===== src/rtl/pc_fetch_ctrl.sv =====
// IF-stage next-PC and fetch sequencer: owns the PC, runs the imem request handshake, feeds IF/ID.
// Optional build macro BRANCH_DELAY_SLOT_EN keeps the slot instruction alive across a redirect.
module pc_fetch_ctrl #(
   parameter logic [31:0] RESET_PC = 32'h0000_3000
) (
   input  logic        clk_i,
   input  logic        rst_i,
   input  logic        stall_i,
   input  logic        id_valid_i,
   input  logic [1:0]  id_pc_sel_i,
   input  logic        id_br_taken_i,
   input  logic [31:0] id_pc_i,
   input  logic [15:0] id_imm16_i,
   input  logic [25:0] id_jidx_i,
   input  logic [31:0] id_rs_data_i,
   output logic        imem_req_o,
   output logic [31:0] imem_addr_o,
   input  logic        imem_ack_i,
   input  logic [31:0] imem_rdata_i,
   output logic [31:0] if_instr_o,
   output logic [31:0] if_pc_o,
   output logic        if_valid_o,
   output logic        flush_ifid_o,
   output logic [31:0] link_pc_o
);

`ifdef BRANCH_DELAY_SLOT_EN
   localparam bit DelaySlot = 1'b1;
`else
   localparam bit DelaySlot = 1'b0;
`endif

   typedef enum logic [1:0] {StFetch, StHold, StDrop} state_e;

   state_e      state_q, state_d;
   logic [31:0] pc_q, pc_d;
   logic [31:0] if_instr_q, if_instr_d;
   logic [31:0] if_pc_q, if_pc_d;
   logic        if_valid_q, if_valid_d;
   logic [31:0] skid_q, skid_d;
   logic        pend_valid_q, pend_valid_d;
   logic [31:0] pend_pc_q, pend_pc_d;

   logic [31:0] id_pc_p4, br_off, br_tgt, jr_tgt, j_tgt, tgt;
   logic [31:0] pc_p4, next_seq_pc;
   logic        redir_sel, redirect, fetch_ack;
   logic        unused_rs;

   assign id_pc_p4 = id_pc_i + 32'd4;
   assign br_off   = {{14{id_imm16_i[15]}}, id_imm16_i, 2'b00};
   assign br_tgt   = id_pc_p4 + br_off;
   assign jr_tgt   = {id_rs_data_i[31:2], 2'b00};
   assign j_tgt    = {id_pc_p4[31:28], id_jidx_i, 2'b00};
   assign unused_rs = ^id_rs_data_i[1:0];

   always_comb begin
      tgt = id_pc_p4;
      unique case (id_pc_sel_i)
         2'b01:   tgt = br_tgt;
         2'b10:   tgt = jr_tgt;
         2'b11:   tgt = j_tgt;
         default: tgt = id_pc_p4;
      endcase
   end

   assign redir_sel = (id_pc_sel_i == 2'b11) || (id_pc_sel_i == 2'b10) ||
                      ((id_pc_sel_i == 2'b01) && id_br_taken_i);
   assign redirect  = id_valid_i && !stall_i && redir_sel;
   assign fetch_ack = (state_q == StFetch) && imem_ack_i;
   assign pc_p4     = pc_q + 32'd4;
   // A deferred delay-slot redirect takes over from the sequential increment.
   assign next_seq_pc = pend_valid_q ? pend_pc_q : pc_p4;

   always_comb begin
      state_d      = state_q;
      pc_d         = pc_q;
      if_instr_d   = if_instr_q;
      if_pc_d      = if_pc_q;
      if_valid_d   = if_valid_q;
      skid_d       = skid_q;
      pend_valid_d = pend_valid_q;
      pend_pc_d    = pend_pc_q;

      if (redirect && !DelaySlot) begin
         pc_d       = tgt;
         if_valid_d = 1'b0;
         // A request still waiting for its ack must be drained before refetching.
         state_d    = ((state_q != StHold) && !imem_ack_i) ? StDrop : StFetch;
      end else if (stall_i) begin
         if (fetch_ack) begin
            skid_d  = imem_rdata_i;
            state_d = StHold;
         end else if ((state_q == StDrop) && imem_ack_i) begin
            state_d = StFetch;
         end
      end else begin
         unique case (state_q)
            StFetch: begin
               if (imem_ack_i) begin
                  if_instr_d   = imem_rdata_i;
                  if_pc_d      = pc_q;
                  if_valid_d   = 1'b1;
                  pc_d         = next_seq_pc;
                  pend_valid_d = 1'b0;
               end else begin
                  if_valid_d = 1'b0;
               end
            end
            StHold: begin
               if_instr_d   = skid_q;
               if_pc_d      = pc_q;
               if_valid_d   = 1'b1;
               pc_d         = next_seq_pc;
               pend_valid_d = 1'b0;
               state_d      = StFetch;
            end
            StDrop: begin
               if_valid_d = 1'b0;
               if (imem_ack_i) state_d = StFetch;
            end
            default: state_d = StFetch;
         endcase

         if (redirect) begin
            // Delay-slot build: slot fetch still in flight, so park the target.
            if ((state_q == StFetch) && !imem_ack_i) begin
               pend_valid_d = 1'b1;
               pend_pc_d    = tgt;
            end else begin
               pc_d         = tgt;
               pend_valid_d = 1'b0;
            end
         end
      end
   end

   always_ff @(posedge clk_i) begin
      if (rst_i) begin
         state_q      <= StFetch;
         pc_q         <= RESET_PC;
         if_instr_q   <= 32'h0;
         if_pc_q      <= 32'h0;
         if_valid_q   <= 1'b0;
         skid_q       <= 32'h0;
         pend_valid_q <= 1'b0;
         pend_pc_q    <= 32'h0;
      end else begin
         state_q      <= state_d;
         pc_q         <= pc_d;
         if_instr_q   <= if_instr_d;
         if_pc_q      <= if_pc_d;
         if_valid_q   <= if_valid_d;
         skid_q       <= skid_d;
         pend_valid_q <= pend_valid_d;
         pend_pc_q    <= pend_pc_d;
      end
   end

   assign imem_req_o   = (state_q == StFetch);
   assign imem_addr_o  = pc_q;
   assign if_instr_o   = if_instr_q;
   assign if_pc_o      = if_pc_q;
   assign if_valid_o   = if_valid_q;
   assign flush_ifid_o = redirect && !DelaySlot && !rst_i;
   assign link_pc_o    = id_pc_i + (DelaySlot ? 32'd8 : 32'd4);

endmodule


===== config.mk =====
export PLATFORM = ihp-sg13g2
export DESIGN_NAME = pc_fetch_ctrl
export DESIGN_NICKNAME = d
export VERILOG_FILES = /design/src/rtl/pc_fetch_ctrl.sv
export SDC_FILE = /design/constraint.sdc
export NUM_CORES = 1
export LEC_CHECK = 0
export BUFFER_PORTS_ARGS = -buffer_cell sg13g2_buf_2
export CAP_MARGIN = 30
export CORE_UTILIZATION = 40
export CTS_CLUSTER_SIZE = 8
export DETAILED_ROUTE_END_ITERATION = 6
export GPL_TIMING_DRIVEN = 1
export PLACE_DENSITY = 0.62
export SLEW_MARGIN = 20
export SYNTH_ARGS = -nofsm -noshare
export SYNTH_HDL_FRONTEND = slang
export SYNTH_SLANG_ARGS = --single-unit

===== constraint.sdc =====
create_clock -name clk_i -period 3.9 [get_ports clk_i]
set_input_delay 0.39 -clock clk_i [delete_from_list [all_inputs] [get_ports clk_i]]
set_output_delay 0.39 -clock clk_i [all_outputs]
set_load 0.01 [all_outputs]

* Word-level counts from Yosys, hierarchy flattened
Index checks and enable logic that the tools add are counted.
Word-level totals: flip-flop bits (word level) 132, latch bits 0, memory bits (writable) 0, bits in read-only memories 0, output and inout port bits 131, word-level logic and storage cells 67, memories 0
Operators by class: $add $sub $neg 3, multiply operators 0, divide/modulo/power cells 0, $lt $le $gt $ge 0, equal/unequal tests 12, shift operators 0, muxes and demuxes 21, bitwise gates (word level) 2, reductions and logical operators 22
Operator list (count):
- $mux 32 | 6
- $pmux 32 s2 | 3
- $pmux 32 s3 | 1
- $add 32x3->32 const B | 2
- $add 32x32->32 | 1
- $mux 2 | 6
- $reduce_and 3->1 | 3
- $logic_and 1x1->1 | 7
- $eq 2x2->1 const B | 3
- $ne 2x1->1 const B | 3
- $reduce_bool 3->1 | 2
- $eq 2x1->1 const B | 2
- $ne 4x1->1 const B | 1
- $ne 4x4->1 const B | 1
- $pmux 2 s2 | 1
- $reduce_and 4->1 | 1
- $logic_not 1->1 | 3
- $ne 3x1->1 const B | 1
- $ne 3x2->1 const B | 1
- $pmux 1 s3 | 1
- $logic_not 2->1 | 1
- $logic_or 1x1->1 | 2
- $mux 1 | 2
- $not 1->1 | 2
- 4 further kinds | 4

* Depth between registers and ports, before layout
Gate-level depths: netlist (run 1).
depth in word-level cells 6, gate-level depth with buffers 17

* Least setup slack after synthesis (run 1)
OpenSTA, ideal clock, no wires.
path kind input to register, from in id_pc_i[14], to reg pc_q[26] (netlist: imem_addr_o[26]), setup time 0.127 ns, data arrival time 2.235 ns, required time 3.773 ns, setup slack 1.537 ns, cell stages on the path 16, buffers on the path 4, cell sequence buf_2 > and4_1 > buf_2 > and4_1 > buf_2 > and2_1 > buf_2 > xnor2_1 > inv_1 > nand4_1 > a221oi_1 > o21ai_1 > a21oi_2 > mux2_1 > mux2_1 > o21ai_1
Between the ends: cells in the longest elaborated chain, start to end 4
RTL lines:
- start: declaration | RTL line 12 | input logic [31:0] id_pc_i,
- $add 32x3->32
- net link_pc_o[17] | RTL line 24 | output logic [31:0] link_pc_o
- $add 32x32->32 | RTL line 51 | assign br_tgt = id_pc_p4 + br_off;
- $pmux 32 s3 | RTL line 58 | unique case (id_pc_sel_i)
- $mux 32 | RTL line 84 | if (redirect && !DelaySlot) begin
- end signal: assignment | RTL line 149 | pc_q <= pc_d;
- end: declaration | RTL line 36 | logic [31:0] pc_q, pc_d;
The timed path passes the listed nets, and every way through them passes these cells. A chain may end at the register's enable or synchronous reset.

* Worst setup path in the final report (run 1)
from in id_pc_i[5], to out link_pc_o[31]
Between the ends: cells in the longest elaborated chain, start to end 1
RTL lines:
- $add 32x3->32 | RTL line 165 | assign link_pc_o = id_pc_i + (DelaySlot ? 32'd8 : 32'd4);
- end: declaration | RTL line 24
Every way passes these cells.

==> results of run 1 <==
[registers in the layout, summed over array words and instances (netlist names)]
name,cells
state_q,2
skid_q,32
if_instr_o,32
imem_addr_o,32
if_valid_o,1
if_pc_o,32
[per-stage QoR]
step,util,hold slack (ps)
2_1_floorplan,-,277
3_3_place_gp,0.475,286
3_5_place_dp,0.475,289
4_1_cts,0.510,175
5_1_grt,0.510,180
6_report,0.510,202
[critical path, delay by kind of cell]
family | cells | cell delay, ps
XOR/XNOR | 1 | 180
AND/OR/NAND/NOR | 6 | 1750
buffers and inverters | 2 | 240
[kinds of logic after synthesis]
| logic type | count (synthesis) | share of synthesized area |
|---|---|---|
| AND/OR/NAND/NOR | 603 | 0.294 |
| AO/OA/AOI/OAI | 247 | 0.140 |
| buffers and inverters | 179 | 0.0776 |
| flip-flops | 131 | 0.362 |
| XOR/XNOR | 88 | 0.0720 |
| multiplexers | 53 | 0.0542 |
| other | 1 | 0.000409 |
[area by class of cell]
cell class,count,area (sq um),share of cell area
flip-flops and latches,131,6420,0.288
tie cells,131,951,0.0426
clock buffers,49,1500,0.0674
repair buffers,375,3220,0.144
multi-input cells,991,9940,0.446
clock inverters,3,16.3,0.000732
inverters,46,252,0.0113
[cell usage in the layout (no fill, tap or decap), types with 3 or more instances in the layout]
cell	count
nor4_1	8
tiehi	131
nand3b_1	5
and4_1	14
or2_1	8
or3_1	6
buf_1	101
and2_1	28
dfrbpq_1	131
a221oi_1	31
nand4_1	35
nor2b_1	10
buf_16	16
inv_1	48
buf_8	33
nand2_1	200
xor2_1	16
mux2_1	53
buf_2	274
nand2b_1	17
xnor2_1	72
a21o_1	15
o21ai_1	72
nor3_2	3
nor2_1	131
a21oi_1	118
nor3_1	67
nor4_2	5
nand3_1	48
a22oi_1	10
and3_1	13
[power breakdown]
part	total [uW]	internal [uW]	switching (uW)
clock	1710	1220	497
combinational	528	219	309
sequential	1950	1910	39.6
[how the worst max path moves through the flow]
stage                           start                      endpoint
after floorplan           id_pc_i[14]  imem_addr_o[26]$_SDFFE_PP0P_
after global placement     id_pc_i[5]  imem_addr_o[27]$_SDFFE_PP0P_
after detailed placement   id_pc_i[5]  imem_addr_o[28]$_SDFFE_PP0P_
after CTS                  id_pc_i[5]                 link_pc_o[31]
after global routing       id_pc_i[5]                 link_pc_o[31]
final                      id_pc_i[5]                 link_pc_o[31]
[layer usage]
layer	vias to the layer above	track usage	routed length [um]
Metal4	0	0.000431	1170
Metal3	178	0.173	22400
Metal5	-	0	0
Metal2	4675	0.244	23800
Metal1	5253	-	-
==> out/qor_table.md, run 1 <==
| Group | Result | Value |
|:---|:---|:---|
| synthesis | Average size of a mapped cell | 13.6 sq um |
| timing | Final setup violating endpoints | 0 |
| worst setup path | Path type of the worst setup path | input pin to output port |
| synthesis | Area contributors post-synth | dfrbpq_1 (36%), nand2_1 (8.2%), a21oi_1 (6.0%) |
| synthesis | Most common library cells after synthesis | nand2_1 (200), dfrbpq_1 (131), nor2_1 (131), a21oi_1 (118), buf_1 (104) |
| cts | Number of CTS-inserted buffers | 49 |
| worst setup path | Crit Reg-Reg Endpoint | imem_addr_o[31]$_SDFFE_PP0P_ |
| synthesis | Largest area contributor in the synthesized netlist | dfrbpq_1 |
| timing | Setup TNS | 0 ps |
| cts | Clock transition at path regs | 20 ps |
| timing | Final Hold Vio Count | 0 |
| min path | Hold/Removal Path Class | input pin to flip-flop |
| final layout | # diodes | 0 |
| timing | Final critical delay including setup and external delays | 2950 ps |
| drt | Via density per instance | 5.86 |
| cts | Number of setup buffers added after CTS | 0 |
| drt | Number of remaining DRC errors | 0 |
| final layout | Final cell count without fillers | 1,726 |
| run status | Status | finished, violations left |
| floorplan | Core region area | 0.0437 sq mm |
| synthesis | Post-Syn Instances | 1,302 |
| final layout | Total Nets Final | 1,871 |
| synthesis | Synthesized cell area | 0.0177 sq mm |
| floorplan | Number of well-tap cells placed | 0 |
| grt | Vias in the first global route | 10,400 |
| timing | Number of max-fanout violations in the final report | 1 |
| place | Post-DP HPWL | 39,200 um |
| worst setup path | Cells along the critical path | buf_2 > nand4_1 > nor3_2 > and3_2 > nand4_1 > nor2_2 > nand3_1 > xnor2_1 > buf_2 |
| drt | First DRT Iteration DRCs | 668 |
| drt | Length of the first detailed-routing pass in iterations | 4 |
| worst setup path | Arrival time at the worst endpoint | 2560 ps |
| cts | CTS resizes | 0 |
| timing | Max Clock Freq | 338 MHz |
| floorplan | Standard-cell rows | 55 |
| timing | Part of the cycle the worst path needs | 0.758 |
| worst setup path | Worst R2R Start | imem_addr_o[2]$_SDFFE_PP0P_ |
| drt | Via count | 10,100 |
| worst setup path | Depth of the most critical reg-to-reg path | 11 |
| synthesis | Yosys top cell area share | 0.362 |
| timing | Actual transition at the worst max-transition pin | 544 ps |
| place | Area of placed instances | 0.0208 sq mm |
| run status | Failing checks | fanout limit |
| power and ir drop | Power Total | 4190 uW |
| grt | First-pass GRT wire length | 72,100 um |
| worst setup path | Worst setup EP type | output port |
| grt | Remaining global-route overflow | 0 |
| floorplan | Die area | 0.0603 sq mm |
| floorplan | Starting density of the core | 0.406 |
| min path | Hold EP | skid_q[0]$_SDFFE_PP0P_ |
| final layout | Final design instance area without fill | 0.0223 sq mm |
| place | Count of port buffers added during placement | 274 |
| timing | Worst path setup slack after routing | 945 ps |
| timing | Max-slew violation total from the final report | 0 |
| place | Worst slack at placement | 734 ps |
| drt | Routed Antenna Nets | 0 |
| min path | Hold path start | imem_rdata_i[0] |
| power and ir drop | Pwr/cell area | 188 mW/mm^2 |
| place | Post-placement cell count | 1,674 |
| final layout | Layout cell share with drive strength beyond 1 | 0.195 |
| grt | Pin count of the biggest net entering global routing | 17 |
| drt | Final routed wirelength across all metal layers | 47,400 um |
| cts | Buffer type at the clock tree root | buf_8 |
| worst setup path | Reg-to-reg slack, setup | 1510 ps |
| grt | Overall fraction of global-route tracks in use | 0.103 |
| timing | Clock skew after layout | 11.0 ps |
| final layout | Count of fill cells added during filler insertion | 2,699 |
| cts | Hold-fix buffer count after cts | 0 |
| floorplan | Boundary Pins | 277 |
| cts | TritonCTS clock tree | built |
| timing | Setup repair after global routing missed its margin | false |
| floorplan | Horiz. Die Dim | 246 um |
| job | Max-cap violation count | 0 |
| cts | H-tree levels | 5 |
| place | RD Place Congestion | 0.570 |
| cts | Clock Sink Count | 131 |
| worst setup path | Master of the slowest instance on the critical path | nand4_1 |
| worst setup path | Element type at the critical path start | input pin |
| power and ir drop | Max IR drop VDD | 3480 uV |
| worst setup path | Data required time at the worst endpoint | 3510 ps |
| synthesis | Register area share after synthesis | 0.362 |
| synthesis | Count of state elements after synthesis | 131 |
| synthesis | Count of different cell masters after synthesis | 36 |
| worst setup path | Largest driver fanout on the critical path | 8 |
| final layout | P&R area growth vs syn | 25.7% |
| drt | Routed wire length per instance | 27.4 um |
| worst setup path | Slowest stage delay, CP | 480 ps |
| synthesis | Most common cell in the synthesized netlist | nand2_1 |
| synthesis | Synth Warn # | 1 |
| power and ir drop | Standby leakage power | 1.43 uW |
| floorplan | Vertical die dimension | 246 um |
| cts | Number of buffers on the longest clock path | 3 |
| timing | Max_slew headroom | 0.783 |
| synthesis | Primary FF master, synth | dfrbpq_1 |
| grt | Initial antenna violation count | 0 |
| min path | Number of stages on the worst hold path | 3 |
| cts | Clock network latency to the later pin of the worst-skew pair | 370 ps |
(Power assumes the default switching activity.)
==> run 2: changes to the inputs <==
--- a/config.mk
+++ b/config.mk
@@ -11,7 +11,7 @@
 export CTS_CLUSTER_SIZE = 8
 export DETAILED_ROUTE_END_ITERATION = 6
 export GPL_TIMING_DRIVEN = 1
-export PLACE_DENSITY = 0.62
+export PLACE_DENSITY = 0.65
 export SLEW_MARGIN = 20
 export SYNTH_ARGS = -nofsm -noshare
 export SYNTH_HDL_FRONTEND = slang
==> constraint.sdc (replaced) <==
create_clock -name clk_i -period 2.55 [get_ports clk_i]
set_input_delay 0.255 -clock clk_i [delete_from_list [all_inputs] [get_ports clk_i]]
set_output_delay 0.255 -clock clk_i [all_outputs]
set_load 0.01 [all_outputs]
==> run 2 against run 1 <==
Compared with the run above: the run still ends with fanout limit unresolved; via count grew 0.74%; combinational power grew 55%; hold slack lost 140 ps; non-clock buffer count grew 27; clock skew grew 10 ps; final cell count grew 1.6%; total power grew 53%; core utilization grew 0.52 points; clock power grew 54%; critical path type unchanged.
==> out/qor_table.md, run 2 (synthesized netlist as in run 1, its figures left out) <==
| Group | Result | Value | vs previous |
|:---|:---|:---|:---|
| grt | Initial antenna violation count | 0 | unchanged |
| power and ir drop | Max IR drop VDD | 10,600 uV | +200% |
| worst setup path | Element type at the critical path start | input pin |  |
| worst setup path | Slowest stage delay, CP | 240 ps | -240 ps |
| drt | Wl on Metal2 | 23,600 um | -0.73% |
| worst setup path | Crit path buffers/inverters | 4 | +2 |
| grt | First-pass GRT wire length | 71,000 um | -1.6% |
| drt | Via count | 10,200 | +0.74% |
| drt | Detailed-routed wire length on Metal4 | 1370 um | +17% |
| worst setup path | Worst setup EP type | output port |  |
| cts | Clock Sink Count | 131 | unchanged |
| cts | CTS resizes | 0 | unchanged |
| drt | Metal3 wire length | 22,100 um | -1.4% |
| grt | Pin count of the biggest net entering global routing | 17 | unchanged |
| drt | Final routed wirelength across all metal layers | 47,100 um | -0.50% |
| floorplan | Standard-cell rows | 55 | unchanged |
| min path | Hold/Removal Path Class | input pin to flip-flop |  |
| cts | H-tree levels | 5 | unchanged |
| timing | Setup TNS | 0 ps | unchanged |
| grt | Vias in the first global route | 10,300 | -0.16% |
| timing | Clock skew after layout | 21.4 ps | +10.4 ps |
| grt | Overall fraction of global-route tracks in use | 0.102 | -0.00106 |
| floorplan | Horiz. Die Dim | 246 um | unchanged |
| timing | Actual transition at the worst max-transition pin | 361 ps | -183 ps |
| final layout | # diodes | 0 | unchanged |
| place | RD Place Congestion | 0.572 | +0.40% |
| floorplan | Boundary Pins | 277 | unchanged |
| cts | TritonCTS clock tree | built |  |
| place | Count of port buffers added during placement | 274 | unchanged |
| power and ir drop | Power Total | 6430 uW | +53% |
| final layout | Layout cell share with drive strength beyond 1 | 0.196 | +0.000995 |
| cts | Number of setup buffers added after CTS | 0 | unchanged |
| timing | Max Clock Freq | 447 MHz |  |
| drt | Via density per instance | 5.81 | -0.81% |
| cts | Number of buffers on the longest clock path | 3 | unchanged |
| cts | Hold-fix buffer count after cts | 0 | unchanged |
| timing | Final setup violating endpoints | 0 | unchanged |
| drt | Length of the first detailed-routing pass in iterations | 5 | +1 |
| worst setup path | Master of the slowest instance on the critical path | nand4_1 |  |
| drt | Routed wire length per instance | 26.9 um | -2.0% |
| floorplan | Vertical die dimension | 246 um | unchanged |
| run status | Failing checks | fanout limit |  |
| timing | Max_slew headroom | 0.856 | +0.0729 |
| worst setup path | Data required time at the worst endpoint | 2300 ps | -1210 ps |
| place | Post-DP HPWL | 39,300 um | +0.11% |
| drt | Number of remaining DRC errors | 0 | unchanged |
| cts | Number of CTS-inserted buffers | 49 | unchanged |
| cts | Buffer type at the clock tree root | buf_8 |  |
| timing | Final critical delay including setup and external delays | 2240 ps |  |
| timing | Part of the cycle the worst path needs | 0.877 |  |
| timing | Number of max-fanout violations in the final report | 1 | unchanged |
| power and ir drop | Pwr/cell area | 285 mW/mm^2 | +52% |
| final layout | Commonest non-fill, non-tap cell in the layout | buf_2 |  |
| worst setup path | Arrival time at the worst endpoint | 1980 ps | -580 ps |
| final layout | P&R area growth vs syn | 27.0% |  |
| job | Max-cap violation count | 0 | unchanged |
| power and ir drop | Standby leakage power | 1.42 uW | -1.1% |
| cts | Clock transition at path regs | 20 ps | about the same |
| worst setup path | Cells along the critical path | buf_2 > nand4_1 > buf_4 > nor3_2 > and3_2 > nand4_1 > nor2_2 > nand3_1 > xnor2_1 > buf_1 > buf_2 |  |
| final layout | Most frequent cells in the layout | buf_2 (279), nand2_1 (200), nor2_1 (131), dfrbpq_1 (131), tiehi (131) |  |
| floorplan | Number of well-tap cells placed | 0 | unchanged |
| drt | First DRT Iteration DRCs | 502 | -25% |
| timing | Setup repair after global routing missed its margin | false |  |
| worst setup path | Path type of the worst setup path | input pin to output port |  |
| worst setup path | Largest driver fanout on the critical path | 8 | unchanged |
| run status | Status | finished, violations left |  |
| timing | Max-slew violation total from the final report | 0 | unchanged |
| drt | Routed Antenna Nets | 0 | unchanged |
| worst setup path | Cell family contributing the most delay on the critical path | simple AND/OR/NAND/NOR gates |  |
| floorplan | Core region area | 0.0437 sq mm | unchanged |
| final layout | Total Nets Final | 1,898 | +1.4% |
| cts | Clock network latency to the later pin of the worst-skew pair | 380 ps | about the same |
| floorplan | Starting density of the core | 0.406 | unchanged |
| grt | Remaining global-route overflow | 0 | unchanged |
| floorplan | Die area | 0.0603 sq mm | unchanged |
| timing | Final Hold Vio Count | 0 | unchanged |
run 2: changes by cell type in the layout (fill, tap and decap cells not counted):
cell and change:
buf_8 +1, buf_2 +5, buf_1 +20, buf_4 +1
run 2: area by class of cell:
type	count	area, sq um
repair buffers	402	3450
clock buffers	49	1500
multi-input cells	991	9940
tie cells	131	951
clock inverters	3	16.3
fillers	2696	21200
inverters	46	252
flip-flops and latches	131	6420
run 2: final timing paths:
kind / startpoint / depth (start not counted) / end / slack, ps
hold reg to reg: skid_q[4]$_SDFFE_PP0P_ / 2 / skid_q[4]$_SDFFE_PP0P_ / 300
setup / recovery: id_pc_i[5] / 11 / link_pc_o[31] / 310
hold / removal: imem_rdata_i[2] / 3 / skid_q[2]$_SDFFE_PP0P_ / 60
setup reg to reg: imem_addr_o[2]$_SDFFE_PP0P_ / 11 / imem_addr_o[31]$_SDFFE_PP0P_ / 360
run 2: report_power, final:
group	total, uW	internal [uW]	switching (uW)
Sequential	2980	2920	60.8
Clock	2630	1860	770
Combinational	817	344	473
run 2: metrics by stage:
step                utilization  instances  setup slack [ps]  area [sq um]  hold slack, ps
floorplan                     -       1432               322         18700             277
global placement          0.481       1701              99.4         21000             286
detailed placement        0.481       1701              87.5         21000             289
CTS                       0.515       1753               328         22500            37.6
global route              0.515       1753               183         22500            1.32
finish                    0.515       1753               314         22500            57.5
run 2: worst min-delay path, delay by kind of cell:
| kind | cells | cell delay [ps] |
|---|---|---|
| buf+inv | 1 | 60 |
| compound gates | 1 | 50 |
| simple gates | 1 | 30 |
run 2: per-layer routing:
| layer | vias to the layer above | track usage | part of all wire |
|---|---|---|---|
| Metal2 | 4647 | 0.241 | 0.50 |
| Metal3 | 218 | 0.171 | 0.47 |
| Metal5 | - | 0 | 0.00098 |
| Metal4 | 6 | 0.00122 | 0.029 |
| Metal1 | 5310 | - | - |
